`src/rtl/led_display_arbiter.sv`:
```
// led_display_arbiter: round-robin owner selection for the shared 12-position
// bicolour LED display. It enforces a minimum hold time, preempts an owner at
// the end of its time slice only when another source is waiting, and inserts a
// blanking gap before the display passes to the next owner.
module led_display_arbiter #(
  parameter int unsigned N_REQ    = 4,
  parameter int unsigned DIV      = 20,
  parameter int unsigned MIN_HOLD = 2,
  parameter int unsigned SLICE    = 8,
  parameter int unsigned BLANK    = 1024
) (
  input  logic                clk,
  input  logic                resetn,
  input  logic [N_REQ-1:0]    req,
  input  logic [N_REQ*12-1:0] req_yr,
  input  logic [N_REQ*12-1:0] req_bg,
  output logic [N_REQ-1:0]    grant,
  output logic [11:0]         led_in_yr,
  output logic [11:0]         led_in_bg,
  output logic                busy
);

  localparam int unsigned OW = $clog2(N_REQ);
  localparam int unsigned HW = $clog2(SLICE + 1);
  localparam int unsigned BW = $clog2(BLANK + 1);

  typedef enum logic [1:0] {
    S_IDLE,
    S_OWN,
    S_BLANK
  } state_t;

  state_t           state;
  state_t           state_next;
  logic [DIV-1:0]   div_ctr;
  logic             tick;
  logic [HW-1:0]    hold_ctr;
  logic [BW-1:0]    blank_ctr;
  logic [OW-1:0]    last_owner;
  logic [OW-1:0]    winner;
  logic [OW-1:0]    scan_idx;
  logic             scan_found;
  logic [N_REQ-1:0] owner_mask;
  logic             others_waiting;
  logic             release_ok;
  logic             preempt_ok;
  logic             own_exit;
  logic             blank_done;
  logic             take_grant;

  // Decode of owner, exit conditions and prescaler tick.
  // last_owner doubles as the current owner while in S_OWN, so the one-hot
  // grant is derived from it rather than stored separately.
  always_comb begin
    tick           = &div_ctr;
    owner_mask     = N_REQ'(1) << last_owner;
    others_waiting = |(req & ~owner_mask);
    release_ok     = !req[last_owner] && (hold_ctr >= HW'(MIN_HOLD));
    preempt_ok     = others_waiting && (hold_ctr >= HW'(SLICE));
    own_exit       = release_ok || preempt_ok;
    blank_done     = (blank_ctr == BW'(BLANK - 1));
    take_grant     = (|req) && ((state == S_IDLE) || ((state == S_BLANK) && blank_done));
  end

  // Round-robin winner: first active request after the previous owner.
  always_comb begin
    winner     = last_owner;
    scan_found = 1'b0;
    scan_idx   = '0;
    for (int unsigned i = 1; i <= N_REQ; i++) begin
      scan_idx = OW'((32'(last_owner) + i) % N_REQ);
      if (!scan_found && req[scan_idx]) begin
        winner     = scan_idx;
        scan_found = 1'b1;
      end
    end
  end

  // State register.
  always_ff @(posedge clk) begin
    if (!resetn) begin
      state <= S_IDLE;
    end else begin
      state <= state_next;
    end
  end

  // Next-state logic.
  always_comb begin
    state_next = state;
    case (state)
      S_IDLE:  if (|req) state_next = S_OWN;
      S_OWN:   if (own_exit) state_next = S_BLANK;
      S_BLANK: if (blank_done) state_next = (|req) ? S_OWN : S_IDLE;
      default: state_next = S_IDLE;
    endcase
  end

  // Outputs decoded from state.
  always_comb begin
    busy  = (state != S_IDLE);
    grant = (state == S_OWN) ? owner_mask : '0;
  end

  // Prescaler, hold/blank counters, owner tracking and registered LED planes.
  always_ff @(posedge clk) begin
    if (!resetn) begin
      div_ctr    <= '0;
      hold_ctr   <= '0;
      blank_ctr  <= '0;
      last_owner <= OW'(N_REQ - 1);
      led_in_yr  <= '0;
      led_in_bg  <= '0;
    end else begin
      div_ctr <= div_ctr + 1'b1;
      if (take_grant) begin
        last_owner <= winner;
        hold_ctr   <= '0;
      end
      case (state)
        S_OWN: begin
          if (own_exit) begin
            blank_ctr <= '0;
            led_in_yr <= '0;
            led_in_bg <= '0;
          end else begin
            // Pattern freezes while the owner has dropped its request.
            if (req[last_owner]) begin
              led_in_yr <= req_yr[32'(last_owner)*12 +: 12];
              led_in_bg <= req_bg[32'(last_owner)*12 +: 12];
            end
            if (tick && (hold_ctr < HW'(SLICE))) begin
              hold_ctr <= hold_ctr + 1'b1;
            end
          end
        end
        S_BLANK: begin
          blank_ctr <= blank_ctr + 1'b1;
          led_in_yr <= '0;
          led_in_bg <= '0;
        end
        default: begin
          led_in_yr <= '0;
          led_in_bg <= '0;
        end
      endcase
    end
  end

endmodule

```
`config.mk`:
```
export PLATFORM = ihp-sg13g2
export DESIGN_NAME = led_display_arbiter
export DESIGN_NICKNAME = d
export VERILOG_FILES = /design/src/rtl/led_display_arbiter.sv
export SDC_FILE = /design/constraint.sdc
export NUM_CORES = 1
export LEC_CHECK = 0
export BUFFER_PORTS_ARGS = -buffer_cell sg13g2_buf_2
export CAP_MARGIN = 0
export CORE_MARGIN = 20
export CORE_UTILIZATION = 53
export CTS_CLUSTER_DIAMETER = 150
export DETAILED_ROUTE_END_ITERATION = 16
export HOLD_SLACK_MARGIN = 0.12
export MAX_ROUTING_LAYER = Metal4
export PLACE_DENSITY = 0.82
export RECOVER_POWER = 25
export SETUP_SLACK_MARGIN = 0.15
export SLEW_MARGIN = 20
export SYNTH_ARGS = -nofsm -noshare
export SYNTH_HDL_FRONTEND = slang
export SYNTH_SLANG_ARGS = --single-unit
```
`constraint.sdc`:
```
create_clock -name clk -period 1.71 [get_ports clk]
set_clock_uncertainty 0.1 [all_clocks]
set_input_delay 0.0855 -clock clk [delete_from_list [all_inputs] [get_ports clk]]
set_output_delay 0.0855 -clock clk [all_outputs]
set_load 0.03 [all_outputs]
```
==> impl_metrics.toml, run 1 <==
[cts]
clockRootBuffer = "buf_4"
cts-buffers-inserted = 17
cts.sinks = 63
clk_latency_ns = 0.34
cts_buffer_depth = 2
cts_tree = "done"
path_clk_slew_ns = 0.03
htree_levels = 4

[grt]
first_global_vias = 4697
grt_pass1_wl_mm = 37.2
overflow = 0
grt_usage = 0.196
antenna_found_initial = 0
grt_max_degree = 17

[setup_path]
slowest_delay_ns = 0.27
r2r_start = "last_owner[0]"
cp-end-kind = "flop"
cp-startpoint = "last_owner[0]"
worst_ep_required_time_ns = 1.81
cp.arrival_ns = 1.66
worstPathMaxFanout = 8
cp-start-kind = "flop"
cp_slowest_cell = "mux4_1"
path_cells = "mux4_1, or2_1, o21ai_1, a21o_1, buf_1, a22oi_1"
worstSetupPathType = "flop to flop"

[flow_run]
maxCapViolations = 0

[die]
tap-cell-count = 0
die-area_sq_um = 24100
start_util = 0.560
rows = 29
die_w_um = 155
die_h_um = 155
coreArea_sq_um = 12600
pin_count = 131

[run_status]
status = "finished, violations left"
violations = "fanout limit"

[logic_synthesis]
synth_area_sq_um = 7040
syn_avg_cell_area_sq_um = 16.9
yosys_warnings = 1
ys_seq_area_frac = 0.438
synth_top_flop_cell = "dfrbpq_1"
synth_seq_cells = 63
syn_inst = 417
synth.distinct_cells = 32

[layout]
num_antenna_cells = 0
fin_nets = 829
fill_cells = 346
synthToLayoutAreaGrowth_pct = 50.9
final_cell_mix = "buf_2, dlygate4sd3_1, nand2_1"
layout_commonest_cell = "buf_2"
drive_above_1_share = 0.198

[power_and_ir_drop]
p_leak_nw = 238
power.density_nw_per_um2 = 436
vdd_drop_max_v = 0.00633

[place]
dpl_worst_slack_ns = 0.164
place_hpwl_mm = 12.9
portBuffers = 130
gp_congestion = 0.771

[routing]
vias_per_cell = 6.76
drt_first_pass_iters = 5
drtAntennaViolNets = 0
drc = 0
finalWirelength_mm = 25.5
drtIter0Drc = 507
wl_per_cell_um = 35.1
vias = 4906

[timing]
hold_viol = 0
report.final.slew_viol_count = 0
relSlewSlack = 0.865
fmax_mhz = 638
timing.final.ws_setup_ns = 0.142
setup_viol = 0
drv_fanout = 1
min_period_over_period = 0.917
worst_pin_slew_ns = 0.338
min_period_ns = 1.57
setup-tns-final_ns = 0
rsz0062_at_grt = "yes"

[hold_path]
min_from = "led_in_yr[10]"
hp-class = "flop to flop"
-- kinds of logic (layout without fill, tap and decap cells) --
kind of cell,count (synthesis),after routing,synth area share
AO/OA/AOI/OAI,67,67,0.0899
XOR/XNOR,21,21,0.0433
buffers and inverters,50,297,0.0559
flip-flops,63,63,0.438
multiplexers,29,29,0.146
other,1,63,0.00103
AND/OR/NAND/NOR,186,186,0.226
-- report_power, final --
group	total [mW]	switching [mW]	internal, mW
Clock	1.17	0.467	0.706
Sequential	2.16	0.0574	2.10
Combinational	1.30	0.632	0.667
-- per-stage QoR --
step           hold WS [ns]   util  cell area (sq um)  total power, mW  instances
5_1_grt               0.218  0.845              10600             4.73        726
4_1_cts               0.132  0.840              10600             4.43        722
6_report              0.205  0.845              10600             4.63        726
3_5_place_dp          0.186  0.687               8650             3.14        610
3_3_place_gp          0.182  0.687               8650             3.12        610
2_1_floorplan         0.181      -               7490             2.86        479
-- registers in the layout, summed over array words and instances (netlist names) --
signal      flops
blank_ctr      11
div_ctr        20
hold_ctr        4
last_owner      2
led_in_bg      12
led_in_yr      12
state           2
-- metal layers --
layer   GRT usage  part of all wire  wire [um]
Metal2      0.368              0.45      11600
Metal3      0.203              0.43      10900
Metal4     0.0136              0.12       2980
Metal5          -                 0          0
-- worst paths after layout --
kind	to	slack (ns)	depth (start not counted)
min reg2reg	led_in_yr[10]	0.20	2
max	blank_ctr[10]	0.14	6
min	led_in_yr[10]	0.20	2
max reg2reg	blank_ctr[10]	0.14	6
-- final cells by class --
class | count | area (sq um) | area share
Tie cell | 63 | 457 | 0.0430
Inverter | 16 | 87.1 | 0.00820
Timing Repair Buffer | 263 | 3010 | 0.283
Multi-Input combinational cell | 303 | 3590 | 0.337
Clock inverter | 1 | 5.44 | 0.000512
Sequential cell | 63 | 3090 | 0.291
Clock buffer | 17 | 392 | 0.0369
-- repair_timing --
item | in CTS | in global routing
setup buffers | 2 | 4
hold buffers | 92 | 0
hold endpoints to repair | 42 | 0
resized for setup | 1 | 11
setup endpoints to repair | 2 | 45
pin swaps | 1 | 2
-- critical path, delay by kind of cell (launching register included) --
kind                   cells  cell delay (ns)
and+or+nand+nor            1             0.19
muxes                      1             0.27
AOI/OAI and AO/OA          3             0.43
DFF                        1             0.25
buffers and inverters      1             0.20
-- synthesized netlist by cell type (all sizes together) (3+ instances only) --
library cell / count / area (sq um)
a21oi: 39 / 359
o21ai: 21 / 191
mux4: 25 / 953
and3: 4 / 50.8
inv: 16 / 87.1
xnor2: 12 / 174
nand3: 15 / 136
buf: 34 / 307
mux2: 4 / 72.6
nand2: 70 / 508
nand3b: 4 / 50.8
nor3: 7 / 63.5
nor2: 34 / 247
or2: 4 / 36.3
dfrbpq: 63 / 3090
nor2b: 11 / 99.8
nor4: 6 / 76.2
nand4: 11 / 120
xor2: 9 / 131
and2: 7 / 63.5
a21o: 4 / 50.8
nand2b: 9 / 81.6
a22oi: 3 / 32.5
(Power assumes the default switching activity.)
==> run 2, diff against run 1 <==
Settings changed: BUFFER_PORTS_ARGS -buffer_cell sg13g2_buf_2 to not set, CORE_ASPECT_RATIO set to 1.75, CORE_UTILIZATION 53 to 60, DONT_BUFFER_PORTS set to 1, PLACE_DENSITY 0.82 to 0.78.
==> run 2 against run 1 <==
  * First-iteration DRC count rose by 44%
  * Non-clock buffer count down 117
  * Routed wire length increased by 8.2%
  * Fmax is 2.8% lower
  * Utilization is 3.3 points higher
  * Global-route usage grew 0.96 points
  * Register-to-register slack worse by 0.02 ns
  * The run still ends with fanout limit unresolved
  * Die area decreased by 7.3%
  * Via count down 3.7%
==> impl_metrics.toml, run 2 (synthesis results as in run 1) <==
[cts]
cts-buffers-inserted = 17
path_clk_slew_ns = 0.03
cts_buffer_depth = 2
cts_tree = "done"
cts.sinks = 63
clockRootBuffer = "buf_8"
clk_latency_ns = 0.30
htree_levels = 4

[timing]
worst_pin_slew_ns = 0.387
rsz0062_at_grt = "yes"
min_period_over_period = 0.943
relSlewSlack = 0.846
min_period_ns = 1.61
setup_viol = 0
hold_viol = 0
report.final.slew_viol_count = 0
hold_slack_ns = 0.148
setup-tns-final_ns = 0
drv_fanout = 1
fmax_mhz = 620

[power_and_ir_drop]
vdd_drop_max_v = 0.00743
pwr-share-clk = 0.374
p_seq_frac = 0.411
p_leak_nw = 199
power.density_nw_per_um2 = 537
p_comb_frac = 0.214
swShare = 0.240
p_int_mw = 4.09
net-switching-power_mw = 1.29

[hold_path]
hp-class = "input pin to flop"
min_from = "req[3]"

[setup_path]
worstPathMaxFanout = 8
cp-start-kind = "input pin"
cp.arrival_ns = 1.67
r2r_start = "last_owner[0]"
cp-startpoint = "req[0]"
r2r_setup_slack_ns = 0.12
worstSetupPathType = "input pin to flop"
cp-end-kind = "flop"
worst_ep_required_time_ns = 1.76

[die]
coreArea_sq_um = 11400
rows = 37
start_util = 0.617
pin_count = 131
die_w_um = 122
die_h_um = 183
die-area_sq_um = 22300
tap-cell-count = 0

[layout]
fin_cells = 609
layout_commonest_cell = "dlygate4sd3_1"
largest_reg_flops = 20
regMostFlops = "div_ctr"
drive_above_1_share = 0.0837
largestRegisters = "div_ctr x20, led_in_bg x12, led_in_yr x12"
finalInstanceArea_sq_um = 10000
num_antenna_cells = 0
fin_nets = 712
final_cell_mix = "dlygate4sd3_1, nand2_1, tiehi"
synthToLayoutAreaGrowth_pct = 42.3

[run_status]
status = "finished, violations left"
violations = "fanout limit"

[routing]
wl_per_cell_um = 45.3
drtIter0Drc = 731
vias = 4726
drtAntennaViolNets = 0
vias_per_cell = 7.76
drc = 0
drt_first_pass_iters = 5
finalWirelength_mm = 27.6

[grt]
first_global_vias = 4173
grt_max_degree = 17
overflow = 0
antenna_found_initial = 0
grt_pass1_wl_mm = 34.6
grt_usage = 0.205

[place]
dp_cells = 475
portBuffers = 0
place_area_sq_um = 7410
gp_congestion = 0.604
place_hpwl_mm = 11.4

[flow_run]
maxCapViolations = 0
-- run 2: cell types whose count changed in the layout (fill, tap and decap cells not counted), moves of 2 or more --
| cell | previous run | this run |
|---|---|---|
| nor2_2 | 0 | 3 |
| buf_1 | 53 | 35 |
| dlygate4sd3_1 | 92 | 96 |
| buf_16 | 0 | 16 |
| buf_8 | 18 | 2 |
| nor2_1 | 34 | 31 |
| nor3_2 | 1 | 3 |
| nor3_1 | 6 | 4 |
| buf_2 | 112 | 8 |
-- run 2: power by group through the flow --
stage / sequential, mW / combinational, mW / clock (mW)
6_report: 2.21 / 1.15 / 2.01
5_1_grt: 2.22 / 1.19 / 2.06
4_1_cts: 2.20 / 0.937 / 1.94
3_5_place_dp: 2.21 / 0.760 / 0
3_3_place_gp: 2.21 / 0.750 / 0
2_1_floorplan: 2.19 / 0.672 / 0
-- run 2: routing by layer --
layer   GRT usage  up-vias  part of all wire  wire length [um]
Metal5          -        -                 0                 0
Metal4     0.0307        0              0.16              4550
Metal3      0.189      579              0.38             10400
Metal2      0.400     2305              0.46             12600
Metal1          -     1842                 -                 -
-- run 2: worst paths after layout --
check | end | depth (start not counted)
worst max-delay path | led_in_bg[10] | 8
worst min-delay path | blank_ctr[2] | 4
worst min register to register | div_ctr[0] | 1
worst max register to register | led_in_bg[10] | 9
-- run 2: cell type report --
| type | instances | area [sq um] |
|---|---|---|
| multi-input combinational | 303 | 3620 |
| sequential | 63 | 3090 |
| timing repair buffer | 146 | 2000 |
| fill | 283 | 1400 |
| clock buffer | 17 | 749 |
| tie | 63 | 457 |
| inverter | 16 | 87.1 |
| clock inverter | 1 | 5.44 |
-- run 2: worst max-delay path: stages --
cell and delay (ns):
dlygate4sd3_1 0.48, mux4_1 0.27, or2_1 0.15, and2_1 0.14
o21ai_1 0.14, buf_4 0.13, buf_2 0.13, a21oi_1 0.13
-- run 2: timing repair --
| item | CTS | global route |
|---|---|---|
| endpoints found under the setup margin | 3 | 44 |
| pin swaps | 1 | 11 |
| setup buffers | 2 | 16 |
| resized for setup | 3 | 28 |
| hold endpoints to repair | 47 | 0 |
| gates cloned | 0 | 0 |
| hold buffers | 97 | 0 |
-- run 2: stage by stage --
stage / power [mW] / worst slack, ns / util
detailed placement: 2.97 / 0.127 / 0.649
floorplan: 2.86 / 0.346 / -
global placement: 2.96 / 0.171 / 0.649
global route: 5.46 / 0.0570 / 0.878
CTS: 5.08 / 0.159 / 0.856
finish: 5.38 / 0.0973 / 0.878
==> run 3, diff against run 2 <==
--- a/constraint.sdc
+++ b/constraint.sdc
@@ -3,3 +3,3 @@
 set_input_delay 0.0855 -clock clk [delete_from_list [all_inputs] [get_ports clk]]
 set_output_delay 0.0855 -clock clk [all_outputs]
-set_load 0.03 [all_outputs]
+set_load 0.1 [all_outputs]
==> run 3 against run 2 <==
  * The flow still finishes with violations (fanout limit)
  * Power up 3.8%
  * Sequential share of layout area is 0.87 points lower
  * First-iteration DRC count is 12% lower
  * Setup slack lost 0.054 ns
  * Routed wire length increased by 3.2%
  * Critical path type unchanged
==> impl_metrics.toml, run 3 (synthesis results as in run 1) <==
[run_status]
status = "finished, violations left"
violations = "fanout limit"

[routing]
drtIter0Drc = 642
vias = 4896
drc = 0
drtAntennaViolNets = 0
drt_first_pass_iters = 5
finalWirelength_mm = 28.5
wl_per_cell_um = 44.2
vias_per_cell = 7.60

[layout]
drive_above_1_share = 0.0683
fin_nets = 747
largest_reg_flops = 20
num_antenna_cells = 0
fill_cells = 254
final_cell_mix = "dlygate4sd3_1, nand2_1, tiehi"
synthToLayoutAreaGrowth_pct = 46.3
largestRegisters = "div_ctr x20, led_in_bg x12, led_in_yr x12"
finalInstanceArea_sq_um = 10300
layout_commonest_cell = "dlygate4sd3_1"
regMostFlops = "div_ctr"

[timing]
hold_slack_ns = 0.177
min_period_ns = 1.67
hold_viol = 0
min_period_over_period = 0.975
fmax_mhz = 600
setup-tns-final_ns = 0
relSlewSlack = 0.819
drv_fanout = 1
report.final.slew_viol_count = 0
rsz0062_at_grt = "no"
worst_pin_slew_ns = 0.454
setup_viol = 0

[setup_path]
cpMostUsedCell = "dlygate4sd3_1"
critPathBufInv = 2
cp.arrival_ns = 1.73
path_delay_family = "buffers and inverters"
worstPathMaxFanout = 5
cp-end-kind = "flop"
cp_slowest_cell = "dlygate4sd3_1"
path_cells = "dlygate4sd3_1, nor2_1, o21ai_1, nand2b_1, nand4_1, dlygate4sd3_1, mux2_1"
slowest_delay_ns = 0.45
worst_ep_required_time_ns = 1.78
r2r_cells = 8
r2r_start = "last_owner[1]"
cp-start-kind = "input pin"
r2r_end = "led_in_bg[10]"
r2r_setup_slack_ns = 0.06
worstSetupPathType = "input pin to flop"

[grt]
antenna_found_initial = 0
grtUsagemetal4 = 0.0352
first_global_vias = 4191
grt_pass1_wl_mm = 34.1
grt_max_degree = 17
overflow = 0
grt_usage = 0.202
grt_use_metal3 = 0.185
grtUsagemetal2 = 0.389
grt.busiest_layer = "Metal2"

[cts]
path_clk_slew_ns = 0.03
cts.sinks = 63
cts-buffers-inserted = 17
cts_buffer_depth = 2
clockRootBuffer = "buf_8"
cts_tree = "done"
htree_levels = 4
clk_latency_ns = 0.29

[die]
die_h_um = 183
tap-cell-count = 0
start_util = 0.617
pin_count = 131
coreArea_sq_um = 11400
die_w_um = 122
rows = 37
die-area_sq_um = 22300

[power_and_ir_drop]
vdd_drop_max_v = 0.00775
power.density_nw_per_um2 = 542
p_leak_nw = 186

[place]
place_hpwl_mm = 11.8
portBuffers = 0
place_area_sq_um = 7650
gp_congestion = 0.603

[flow_run]
maxCapViolations = 0

[hold_path]
whs_path_depth = 5
min_from = "req[2]"
hp-class = "input pin to flop"
whs_endpoint = "last_owner[1]"
==> run 3: area by class of cell <==
cell class	instances	area (sq um)	share of cell area
inverter	16	88.9	0.00863
tie	63	457	0.0444
sequential	63	3090	0.300
clock inverter	1	5.44	0.000529
clock buffer	17	749	0.0728
timing repair buffer	181	2300	0.224
multi-input combinational	303	3600	0.350
==> run 3: report_power, final <==
group	internal [mW]	switching (mW)
combinational	0.593	0.823
sequential	2.10	0.0545
clock	1.40	0.615
==> run 3: what timing repair did <==
action / 4_1_cts / 5_1_grt
gates resized for setup: 0 / 12
hold endpoints to repair: 56 / 0
endpoints found under the setup margin: 0 / 47
setup buffers: 0 / 14
hold buffers: 103 / 0
==> run 3: worst max path at each step <==
stage / startpoint / to / cells past startpoint
6_report: req[2] / last_owner[1] / 7
4_1_cts: last_owner[0] / led_in_yr[7] / 7
2_1_floorplan: blank_ctr[0] / last_owner[0] / 8
3_5_place_dp: last_owner[0] / led_in_bg[10] / 7
3_3_place_gp: last_owner[0] / led_in_bg[8] / 7
5_1_grt: req[2] / last_owner[1] / 7
==> run 3: tightest hold or removal path: stages <==
cell,delay (ns)
nor2b_1,0.05
o21ai_1,0.07
a21oi_1,0.09
nor3_1,0.08
mux2_1,0.15
==> run 3: layer usage <==
layer	wire, um	vias up
Metal1	-	1911
Metal2	12700	2387
Metal3	10300	598
Metal4	5500	0
Metal5	0	-
==> run 3: per-stage QoR <==
stage	setup slack (ns)	cells	util	total power [mW]
after floorplan	0.346	479	-	3.05
after global placement	0.253	506	0.671	3.18
after detailed placement	0.182	506	0.671	3.19
after CTS	0.171	627	0.884	5.30
after global routing	0.0125	644	0.902	5.67
final	0.0429	644	0.902	5.59
